===== config.mk =====
export PLATFORM = ihp-sg13g2
export DESIGN_NAME = gray_pointer_receiver
export DESIGN_NICKNAME = d
export VERILOG_FILES = /design/src/rtl/gray_pointer_receiver.sv
export SDC_FILE = /design/constraint.sdc
export NUM_CORES = 1
export LEC_CHECK = 0
export ABC_CLOCK_PERIOD_IN_PS = 3390
export BUFFER_PORTS_ARGS = -buffer_cell sg13g2_buf_2
export CELL_PAD_IN_SITES_DETAIL_PLACEMENT = 0
export CELL_PAD_IN_SITES_GLOBAL_PLACEMENT = 1
export CORE_UTILIZATION = 48
export CTS_CLUSTER_DIAMETER = 80
export DETAILED_ROUTE_END_ITERATION = 10
export PLACE_DENSITY = 0.87
export SETUP_SLACK_MARGIN = 0.15
export SLEW_MARGIN = 25
export SYNTH_ARGS = -nofsm -noshare
export SYNTH_HDL_FRONTEND = slang
export SYNTH_SLANG_ARGS = --single-unit

===== constraint.sdc =====
create_clock -name clk -period 3.39 [get_ports clk]
set_clock_uncertainty 0.2 [all_clocks]
set_input_delay 0.339 -clock clk [delete_from_list [all_inputs] [get_ports clk]]
set_output_delay 0.339 -clock clk [all_outputs]
set_load 0.03 [all_outputs]

===== src/rtl/gray_pointer_receiver.sv =====
// Receive side of a Gray-coded pointer crossing: synchronizes the foreign pointer,
// decodes it to binary, reports advances/distance and flags illegal multi-bit steps.
module gray_pointer_receiver #(
  parameter int ADDR_LEN    = 4,
  parameter int SYNC_STAGES = 2
) (
  input  logic                clk,
  input  logic                reset,
  input  logic [ADDR_LEN-1:0] gray_in,
  input  logic                err_clear,
  output logic [ADDR_LEN-1:0] bin_out,
  output logic [ADDR_LEN-1:0] gray_sync,
  output logic                valid,
  output logic                advance,
  output logic [ADDR_LEN-1:0] delta,
  output logic                err
);

  localparam int CNT_W = $clog2(SYNC_STAGES + 1);

  typedef enum logic [0:0] {
    FILL  = 1'b0,
    TRACK = 1'b1
  } state_t;

  function automatic logic [ADDR_LEN-1:0] gray_to_bin(input logic [ADDR_LEN-1:0] g);
    logic [ADDR_LEN-1:0] b;
    b[ADDR_LEN-1] = g[ADDR_LEN-1];
    for (int i = ADDR_LEN - 2; i >= 0; i--) begin
      b[i] = b[i+1] ^ g[i];
    end
    return b;
  endfunction

  function automatic logic multi_bit_change(input logic [ADDR_LEN-1:0] d);
    int cnt;
    cnt = 0;
    for (int i = 0; i < ADDR_LEN; i++) begin
      cnt = cnt + {31'b0, d[i]};
    end
    return (cnt > 32'sd1);
  endfunction

  logic [ADDR_LEN-1:0] sync_r [SYNC_STAGES];
  state_t              state_r, state_next_s;
  logic [CNT_W-1:0]    fill_cnt_r, fill_cnt_next_s;
  logic [ADDR_LEN-1:0] gray_prev_r, gray_prev_next_s;
  logic [ADDR_LEN-1:0] bin_next_s, delta_next_s, bin_dec_s;
  logic                advance_next_s, valid_next_s, err_set_s, err_next_s;

  assign gray_sync = sync_r[SYNC_STAGES-1];
  assign bin_dec_s = gray_to_bin(gray_sync);

  // Synchronizer chain for the asynchronous Gray pointer.
  always_ff @(posedge clk) begin
    if (reset) begin
      for (int k = 0; k < SYNC_STAGES; k++) begin
        sync_r[k] <= {ADDR_LEN{1'b0}};
      end
    end else begin
      sync_r[0] <= gray_in;
      for (int k = 1; k < SYNC_STAGES; k++) begin
        sync_r[k] <= sync_r[k-1];
      end
    end
  end

  // Next-state and next-output logic for FILL/TRACK.
  always_comb begin
    state_next_s     = state_r;
    fill_cnt_next_s  = fill_cnt_r;
    gray_prev_next_s = gray_prev_r;
    bin_next_s       = bin_out;
    valid_next_s     = valid;
    advance_next_s   = 1'b0;
    delta_next_s     = {ADDR_LEN{1'b0}};
    err_set_s        = 1'b0;
    case (state_r)
      FILL: begin
        bin_next_s       = bin_dec_s;
        gray_prev_next_s = gray_sync;
        if (fill_cnt_r == CNT_W'(SYNC_STAGES)) begin
          state_next_s = TRACK;
          valid_next_s = 1'b1;
        end else begin
          state_next_s    = FILL;
          fill_cnt_next_s = fill_cnt_r + {{(CNT_W-1){1'b0}}, 1'b1};
        end
      end
      TRACK: begin
        if (gray_sync != gray_prev_r) begin
          bin_next_s       = bin_dec_s;
          gray_prev_next_s = gray_sync;
          advance_next_s   = 1'b1;
          delta_next_s     = bin_dec_s - bin_out;
          err_set_s        = multi_bit_change(gray_sync ^ gray_prev_r);
        end else begin
          advance_next_s = 1'b0;
        end
      end
      default: begin
        state_next_s = FILL;
      end
    endcase
    // A fresh error outranks a simultaneous clear request.
    if (err_set_s) begin
      err_next_s = 1'b1;
    end else if (err_clear) begin
      err_next_s = 1'b0;
    end else begin
      err_next_s = err;
    end
  end

  // State register and registered outputs.
  always_ff @(posedge clk) begin
    if (reset) begin
      state_r     <= FILL;
      fill_cnt_r  <= {CNT_W{1'b0}};
      gray_prev_r <= {ADDR_LEN{1'b0}};
      bin_out     <= {ADDR_LEN{1'b0}};
      valid       <= 1'b0;
      advance     <= 1'b0;
      delta       <= {ADDR_LEN{1'b0}};
      err         <= 1'b0;
    end else begin
      state_r     <= state_next_s;
      fill_cnt_r  <= fill_cnt_next_s;
      gray_prev_r <= gray_prev_next_s;
      bin_out     <= bin_next_s;
      valid       <= valid_next_s;
      advance     <= advance_next_s;
      delta       <= delta_next_s;
      err         <= err_next_s;
    end
  end

endmodule


==> flow_metrics.py, run 1 <==
metrics = {
    "status": {
        "status": "finished clean",
    },
    "run": {
        "cap_violations": 0,
    },
    "global_routing": {
        "metal4_usage_pct": 0,
        "antenna_found_initial": 0,
        "overflow": 0,
        "track_usage_pct": 4.74,
        "grt_start_max_net_pins": 9,
        "grt_pass1_wl_mm": 5.66,
        "grt_pass1_vias": 945,
        "grtUsagemetal3_pct": 6.75,
        "grt.metal2_usage_pct": 13.0,
        "busiest_layer": "Metal2",
    },
    "cts": {
        "ctsHtreeMaxLevel": 2,
        "postCtsSetupRepairBufs": 0,
        "cts-root-buf": "buf_4",
        "clk_latency_ns": 0.19,
        "cts_resized": 0,
        "cts_tree": "built",
        "clkTransAtPathRegs_ns": 0.05,
        "clock-sinks": 25,
        "cts_buffers": 5,
        "cts_hold_buffers": 0,
        "cts_buffer_depth": 2,
    },
    "synth": {
        "synthFlopType": "dfrbpq_1",
        "synth.largest_area_cell": "dfrbpq_1",
        "synth_area_sq_um": 2360,
        "ys_types": 25,
        "avgSynthCellArea_sq_um": 17.7,
        "ys_seq_area_share_pct": 52.0,
        "synth_top_area_share_pct": 52.0,
        "synth_most_common_cell": "dfrbpq_1",
        "yosys_warnings": 1,
        "synth.area.top_cells": "dfrbpq_1 (52%), nor2b_1 (6.2%), nor2_1 (5.5%)",
        "synth_common_cells": "dfrbpq_1 (25), nor2_1 (18), nor2b_1 (16)",
        "synth_cells": 133,
        "ys_seq_elements": 25,
    },
    "worst_setup_path": {
        "critPathKind": "reg2reg",
        "reg2reg_depth": 6,
        "r2r_end": "delta[3]",
        "rr_startpoint": "sync_r[0][5]",
        "cp_max_fo": 8,
        "cp-start-kind": "flop",
        "crit_arrival_ns": 1.38,
        "r2r_slack_ns": 1.89,
        "end_kind": "flop",
        "required_ns": 3.27,
    },
    "routing": {
        "avgRoutedWirePerCell_um": 17.9,
        "vias_per_cell": 4.91,
        "num_vias": 898,
        "drt_wl_total_mm": 3.28,
        "metal3_length_mm": 1.20,
        "drtIter0Drc": 41,
        "wl_metal2_mm": 1.95,
        "drcViolationCount": 0,
        "route.metal4.wl_um": 128,
        "ant_nets": 0,
        "dr.pass1.iters": 4,
    },
    "timing": {
        "period_share_pct": 44.3,
        "tns_ns": 0,
        "drv_fanout": 0,
        "fin_ws_ns": 1.89,
        "rsz0062_at_grt": "no",
        "setup_viol": 0,
        "relSlewSlack_pct": 92.0,
        "min_period_ns": 1.50,
        "finalMaxSlewViolations": 0,
        "worstMarginPinSlew_ns": 0.202,
        "fmax_ghz": 0.666,
        "hold_viol": 0,
    },
    "die": {
        "die_area_sq_um": 11000,
        "core_sq_um": 4740,
        "num_rows": 18,
        "die_height_um": 105,
        "io_pins": 22,
        "fp.dieW_um": 105,
        "start_util_pct": 49.7,
        "taps": 0,
    },
    "power_and_ir_drop": {
        "ir_drop_v": 0.00258,
        "power.density_nw_per_um2": 255,
        "leakage_nw": 138,
        "power_w": 0.000685,
    },
    "final_layout": {
        "nets": 189,
        "drive_gt1_share_pct": 16.4,
        "utilization_pct": 56.7,
        "fillers": 265,
        "n_antenna_cell": 0,
        "fin_cells": 183,
        "synthToLayoutAreaGrowth_pct": 14.1,
        "multiInputGateArea_sq_um": 893,
        "regArea_sq_um": 1220,
    },
    "placed_design": {
        "place_inst": 175,
        "portBuffers": 21,
        "post-dp-hpwl_mm": 2.61,
        "place.gp.congestion": 0.472,
        "pre_cts_ws_ns": 1.91,
    },
    "hold_path": {
        "min_path_type": "reg2reg",
        "hp-start": "sync_r[0][1]",
        "hold_depth": 1,
        "min_to": "sync_r[0][5]",
    },
}
==> report_power, final <==
| part | switching (W) | internal (W) | total, W |
|---|---|---|---|
| logic | 0.0000634 | 0.0000500 | 0.000113 |
| clock network | 0.0000608 | 0.0000571 | 0.000118 |
| registers | 0.0000144 | 0.000440 | 0.000454 |
==> cells by family (layout without fill, tap and decap cells) <==
logic type / count (synthesis) / count (layout) / share of synthesized area, %
flops: 25 / 25 / 52.0
mux: 3 / 3 / 2.31
buf+inv: 20 / 46 / 9.78
compound gates: 18 / 18 / 7.86
xor+xnor: 11 / 11 / 6.78
other cells: 1 / 25 / 0.308
simple gates: 55 / 55 / 21.0
==> worst max-delay path by stage <==
stage,from,end,slack [ns]
2_1_floorplan,bin_out[1],delta[3],1.96
3_3_place_gp,bin_out[0],delta[3],1.95
3_5_place_dp,sync_r[0][5],delta[3],1.91
4_1_cts,sync_r[0][5],delta[3],1.88
5_1_grt,sync_r[0][7],delta[0],1.78
6_report,sync_r[0][5],delta[3],1.89
==> layout make-up <==
cell class / count / share of cell area, %
Tie cell: 25 / 6.75
Timing Repair Buffer: 30 / 9.52
Sequential cell: 25 / 45.6
Inverter: 8 / 1.62
Clock inverter: 3 / 0.608
Multi-Input combinational cell: 87 / 33.2
Clock buffer: 5 / 2.70
==> state kept, by name (all words and copies together) (netlist names) <==
register	count
advance	1
bin_out	4
delta	4
err	1
fill_cnt_r	2
gray_prev_r	3
state_r	1
sync_r	8
valid	1
==> layout by cell type, fill, tap and decap left out <==
cell,count
nor2b_1,16
mux2_1,3
nand2b_1,3
nand2_1,2
a21oi_1,8
nor2_1,18
xor2_1,4
nor4_2,1
a221oi_1,4
nor3_1,6
tiehi,25
buf_1,9
or4_1,1
nand2_2,1
inv_1,11
and3_1,2
nand3_1,3
or2_2,1
buf_4,5
xnor2_1,7
nor2_2,1
buf_2,21
dfrbpq_1,25
o21ai_1,6
==> worst max-delay path, stage by stage (launching register included) <==
cell,delay [ns]
dfrbpq_1,0.21
buf_1,0.17
mux2_1,0.14
a221oi_1,0.08
or4_1,0.22
a221oi_1,0.17
mux2_1,0.20
==> metrics by stage <==
stage	cell area [sq um]	hold WS [ns]
floorplan	2530	0.0464
global placement	2600	0.0479
detailed placement	2600	0.0478
CTS	2690	0.0571
global route	2690	0.0673
finish	2690	0.0581
==> metal layers <==
metal	vias up	part of all wire, %
Metal1	524	-
Metal2	341	59
Metal3	33	37
Metal4	0	3.9
Metal5	-	0
Power figures use the tool's default switching activity.
==> run 2, diff against run 1 <==
--- a/config.mk
+++ b/config.mk
@@ -5,14 +5,14 @@
 export SDC_FILE = /design/constraint.sdc
 export NUM_CORES = 1
 export LEC_CHECK = 0
-export ABC_CLOCK_PERIOD_IN_PS = 3390
+export ABC_CLOCK_PERIOD_IN_PS = 1500
 export BUFFER_PORTS_ARGS = -buffer_cell sg13g2_buf_2
 export CELL_PAD_IN_SITES_DETAIL_PLACEMENT = 0
 export CELL_PAD_IN_SITES_GLOBAL_PLACEMENT = 1
-export CORE_UTILIZATION = 48
+export CORE_UTILIZATION = 45
 export CTS_CLUSTER_DIAMETER = 80
 export DETAILED_ROUTE_END_ITERATION = 10
-export PLACE_DENSITY = 0.87
+export PLACE_DENSITY = 0.82
 export SETUP_SLACK_MARGIN = 0.15
 export SLEW_MARGIN = 25
 export SYNTH_ARGS = -nofsm -noshare
==> constraint.sdc (replaced) <==
create_clock -name clk -period 1.5 [get_ports clk]
set_clock_uncertainty 0.2 [all_clocks]
set_input_delay 0.15 -clock clk [delete_from_list [all_inputs] [get_ports clk]]
set_output_delay 0.15 -clock clk [all_outputs]
set_load 0.03 [all_outputs]
==> run 2 against run 1 <==
Net effect: design area is 7.0% higher; setup slack worse by 1.7 ns; utilization is 1.9 points higher; sequential power is 130% higher; first-iteration DRC count is 150% higher; wire length is 9.9% higher; non-clock buffer count is 16 higher; critical path type unchanged.
==> flow_metrics.py, run 2 (synthesis gave the netlist of run 1 again) <==
metrics = {
    "status": {
        "status": "finished clean",
    },
    "cts": {
        "ctsHtreeMaxLevel": 2,
        "clkTransAtPathRegs_ns": 0.05,
        "cts_buffer_depth": 2,
        "clk_latency_ns": 0.20,
        "cts_buffers": 5,
        "cts-root-buf": "buf_4",
        "clock-sinks": 25,
        "cts_tree": "built",
    },
    "die": {
        "fp.dieW_um": 107,
        "die_area_sq_um": 11500,
        "core_sq_um": 4900,
        "taps": 0,
        "die_height_um": 107,
        "io_pins": 22,
        "start_util_pct": 48.1,
        "num_rows": 18,
    },
    "worst_setup_path": {
        "r2r_slack_ns": 0.19,
        "required_ns": 1.38,
        "critPathKind": "reg2reg",
        "crit_arrival_ns": 1.18,
        "cp-start-kind": "flop",
        "cp_max_fo": 8,
        "end_kind": "flop",
    },
    "routing": {
        "avgRoutedWirePerCell_um": 18.1,
        "drt_wl_total_mm": 3.60,
        "num_vias": 1001,
        "dr.pass1.iters": 4,
        "drcViolationCount": 0,
        "ant_nets": 0,
        "drtIter0Drc": 102,
        "vias_per_cell": 5.03,
    },
    "timing": {
        "whs_ns": 0.0542,
        "drv_fanout": 0,
        "setup_viol": 0,
        "tns_ns": 0,
        "relSlewSlack_pct": 92.8,
        "min_period_ns": 1.31,
        "finalMaxSlewViolations": 0,
        "fmax_ghz": 0.766,
        "hold_viol": 0,
        "worstMarginPinSlew_ns": 0.180,
        "rsz0062_at_grt": "no",
        "period_share_pct": 87.0,
    },
    "final_layout": {
        "mostFrequentLayoutCell": "tiehi",
        "n_antenna_cell": 0,
        "final_cell_mix": "tiehi (25), buf_2 (24), dfrbpq_1 (19), nor2_1 (18)",
        "largest_register_ffs": 8,
        "synthToLayoutAreaGrowth_pct": 22.0,
        "drive_gt1_share_pct": 19.6,
        "nets": 205,
        "top_register": "sync_r",
        "utilization_pct": 58.7,
        "top_regs": "sync_r: 8 flops, bin_out: 4 flops, delta: 4 flops",
        "fin_cells": 199,
    },
    "placed_design": {
        "place.gp.congestion": 0.458,
        "portBuffers": 21,
        "post-dp-hpwl_mm": 2.68,
        "place_inst": 174,
    },
    "global_routing": {
        "antenna_found_initial": 0,
        "grt_start_max_net_pins": 9,
        "track_usage_pct": 4.51,
        "overflow": 0,
        "grt_pass1_vias": 958,
        "grt_pass1_wl_mm": 5.64,
    },
    "run": {
        "cap_violations": 0,
    },
    "hold_path": {
        "min_path_type": "reg2reg",
    },
    "power_and_ir_drop": {
        "ir_drop_v": 0.00525,
        "leakage_nw": 137,
        "power.density_nw_per_um2": 555,
    },
}
==> run 2: critical path: stages (launching register included) <==
cell	delay (ns)
dfrbpq_2	0.24
buf_2	0.11
a221oi_1	0.10
or4_1	0.18
a221oi_1	0.17
mux2_1	0.20
==> run 2: where the power goes <==
group	internal, W	total (W)	switching (W)
combinational	0.000129	0.000279	0.000150
sequential	0.000996	0.00103	0.0000385
clock	0.000129	0.000280	0.000150
total	0.00125	0.00159	0.000339
==> run 2: final cells by class <==
type | count | area [sq um]
Inverter | 8 | 43.5
Clock inverter | 3 | 16.3
Fill cell | 281 | 2020
Sequential cell | 25 | 1240
Multi-Input combinational cell | 87 | 893
Tie cell | 25 | 181
Clock buffer | 5 | 72.6
Timing Repair Buffer | 46 | 432
==> run 2: layer usage <==
metal | global-route usage [%] | wire, um | vias up
Metal2 | 12.4 | 2060 | 423
Metal3 | 6.29 | 1390 | 25
Metal1 | - | - | 553
Metal5 | 0 | 0 | -
Metal4 | 0.170 | 159 | 0
==> run 2: repair_timing <==
item / CTS / global route
cloned: 0 / 0
resized for setup: 2 / 5
setup buffers: 0 / 11
pin swaps: 0 / 7
hold buffers: 6 / 0
endpoints found under the hold margin: 10 / 0
setup endpoints to repair: 1 / 6
==> run 2: worst paths after layout <==
path / end / startpoint / depth (start not counted)
max: delta[3] / sync_r[0][5] / 5
min: sync_r[0][5] / sync_r[0][1] / 1
max reg2reg: delta[3] / sync_r[0][5] / 5
min reg2reg: sync_r[0][5] / sync_r[0][1] / 1
==> run 2: stage by stage <==
step	cell area, sq um	setup WS [ns]	power (W)
after floorplan	2530	0.168	0.00125
after global placement	2590	0.181	0.00129
after global routing	2870	0.151	0.00167
after detailed placement	2590	0.133	0.00130
after CTS	2790	0.164	0.00159
final	2870	0.195	0.00159
==> run 3, diff against run 2 <==
--- a/config.mk
+++ b/config.mk
@@ -12,6 +12,7 @@
 export CORE_UTILIZATION = 45
 export CTS_CLUSTER_DIAMETER = 80
 export DETAILED_ROUTE_END_ITERATION = 10
+export GPL_TIMING_DRIVEN = 0
 export PLACE_DENSITY = 0.82
 export SETUP_SLACK_MARGIN = 0.15
 export SLEW_MARGIN = 25
==> run 3 against run 2 <==
Net effect: die area unchanged; non-clock buffer count is 19 higher; flip-flop and latch count unchanged; largest power group unchanged.
==> flow_metrics.py, run 3 (synthesis gave the netlist of run 1 again) <==
metrics = {
    "hold_path": {
        "min_path_type": "reg2reg",
        "min_to": "sync_r[0][5]",
        "hold_depth": 1,
        "hp-start": "sync_r[0][1]",
    },
    "cts": {
        "clock-sinks": 25,
        "clkTransAtPathRegs_ns": 0.05,
        "cts_buffers": 5,
        "cts_tree": "built",
        "ctsHtreeMaxLevel": 2,
        "cts-root-buf": "buf_4",
        "clk_latency_ns": 0.20,
        "cts_buffer_depth": 2,
    },
    "routing": {
        "vias_per_cell": 4.82,
        "ant_nets": 0,
        "avgRoutedWirePerCell_um": 18.4,
        "num_vias": 1050,
        "drtIter0Drc": 58,
        "drt_wl_total_mm": 4.02,
        "drcViolationCount": 0,
        "dr.pass1.iters": 4,
    },
    "worst_setup_path": {
        "r2r_end": "delta[3]",
        "rr_startpoint": "bin_out[1]",
        "reg2reg_depth": 8,
        "cp-start-kind": "flop",
        "end_kind": "flop",
        "cp_max_fo": 6,
        "r2r_slack_ns": 0.03,
        "required_ns": 1.39,
        "critPathKind": "reg2reg",
        "crit_arrival_ns": 1.35,
    },
    "power_and_ir_drop": {
        "swShare_pct": 21.2,
        "intPower_w": 0.00131,
        "clkPwrFrac_pct": 16.9,
        "power_w": 0.00166,
        "power.density_nw_per_um2": 505,
        "seq_power_share_pct": 62.0,
        "leakage_nw": 128,
        "combPwrFrac_pct": 21.2,
        "ir_drop_v": 0.00448,
        "power_switching_w": 0.000352,
    },
    "run": {
        "cap_violations": 0,
    },
    "global_routing": {
        "busiest_layer": "Metal2",
        "metal4_usage_pct": 0.170,
        "antenna_found_initial": 0,
        "overflow": 0,
        "track_usage_pct": 5.14,
        "grtUsagemetal3_pct": 6.81,
        "grt_pass1_vias": 1055,
        "grt.metal2_usage_pct": 14.6,
        "grt_pass1_wl_mm": 6.42,
        "grt_start_max_net_pins": 9,
    },
    "final_layout": {
        "largest_register_ffs": 8,
        "n_antenna_cell": 0,
        "drive_gt1_share_pct": 23.4,
        "final_cell_mix": "buf_1 (26), tiehi (25), buf_2 (23), dfrbpq_1 (21)",
        "mostFrequentLayoutCell": "buf_1",
        "top_regs": "sync_r: 8 flops, bin_out: 4 flops, delta: 4 flops",
        "top_register": "sync_r",
        "nets": 224,
        "synthToLayoutAreaGrowth_pct": 39.4,
    },
    "timing": {
        "rsz0062_at_grt": "yes",
        "period_share_pct": 97.8,
        "fin_ws_ns": 0.0335,
        "setup_viol": 0,
        "relSlewSlack_pct": 92.2,
        "worstMarginPinSlew_ns": 0.196,
        "drv_fanout": 0,
        "min_period_ns": 1.47,
        "hold_viol": 0,
        "fmax_ghz": 0.682,
        "finalMaxSlewViolations": 0,
    },
    "placed_design": {
        "post-dp-hpwl_mm": 2.66,
        "place.gp.congestion": 0.470,
        "portBuffers": 21,
        "pre_cts_ws_ns": -0.0989,
    },
    "die": {
        "num_rows": 18,
        "fp.dieW_um": 107,
        "core_sq_um": 4900,
        "die_area_sq_um": 11500,
        "io_pins": 22,
        "start_util_pct": 48.1,
        "taps": 0,
        "die_height_um": 107,
    },
    "status": {
        "status": "finished clean",
    },
}
## run 3: changes by cell type in the layout (fill, tap and decap cells not counted), sizes merged
| cell | before | now |
|---|---|---|
| buf | 45 | 64 |
## run 3: power by group through the flow
stage	Sequential [W]	Clock, W	Combinational [W]
after floorplan	0.00106	0	0.000188
after CTS	0.00103	0.000290	0.000329
after global placement	0.00105	0	0.000263
final	0.00103	0.000280	0.000351
after detailed placement	0.00104	0	0.000285
after global routing	0.00103	0.000315	0.000385
## run 3: how the worst max path moves through the flow
stage	to	slack, ns	start
5_1_grt	delta[3]	-0.06	bin_out[1]
6_report	delta[3]	0.03	bin_out[1]
3_5_place_dp	delta[3]	-0.1	sync_r[0][5]
3_3_place_gp	delta[3]	0.1	sync_r[0][4]
4_1_cts	delta[3]	0.06	bin_out[1]
2_1_floorplan	delta[3]	0.17	bin_out[2]
## run 3: final cells by class
type	instances	area, sq um
repair buffers	53	635
clock buffers	5	72.6
flip-flops and latches	25	1230
plain buffers	12	187
fillers	232	1620
clock inverters	3	16.3
tie cells	25	181
multi-input cells	87	914
inverters	8	43.5
## run 3: timing repair
| action | 4_1_cts | 5_1_grt |
|---|---|---|
| pin swaps | 9 | 11 |
| gates resized for setup | 14 | 12 |
| endpoints found under the hold margin | 9 | 0 |
| hold buffers | 6 | 0 |
| endpoints found under the setup margin | 8 | 9 |
| setup buffers | 14 | 5 |
## run 3: per-layer routing
| layer | up-vias | routed length, um |
|---|---|---|
| Metal5 | - | 0 |
| Metal4 | 0 | 213 |
| Metal3 | 32 | 1380 |
| Metal2 | 424 | 2430 |
| Metal1 | 594 | - |
## run 3: metrics by stage
step | cell area (sq um) | instances | util, % | TNS [ns] | hold WS, ns
global route | 3280 | 218 | 67.0 | -0.0558 | 0.0653
finish | 3280 | 218 | 67.0 | 0 | 0.0611
detailed placement | 2770 | 185 | 56.6 | -0.0989 | 0.0478
CTS | 3170 | 213 | 64.7 | 0 | 0.0616
global placement | 2720 | 178 | 55.6 | 0 | 0.0484
floorplan | 2530 | 157 | - | 0 | 0.0401
## run 3: worst max-delay path: stages, from the launching register on
cell and delay, ns:
dfrbpq_2 0.21, buf_16 0.08, buf_16 0.07, buf_1 0.07, and3_1 0.07, o21ai_1 0.12
nand3_1 0.13, a221oi_1 0.21, mux2_1 0.20
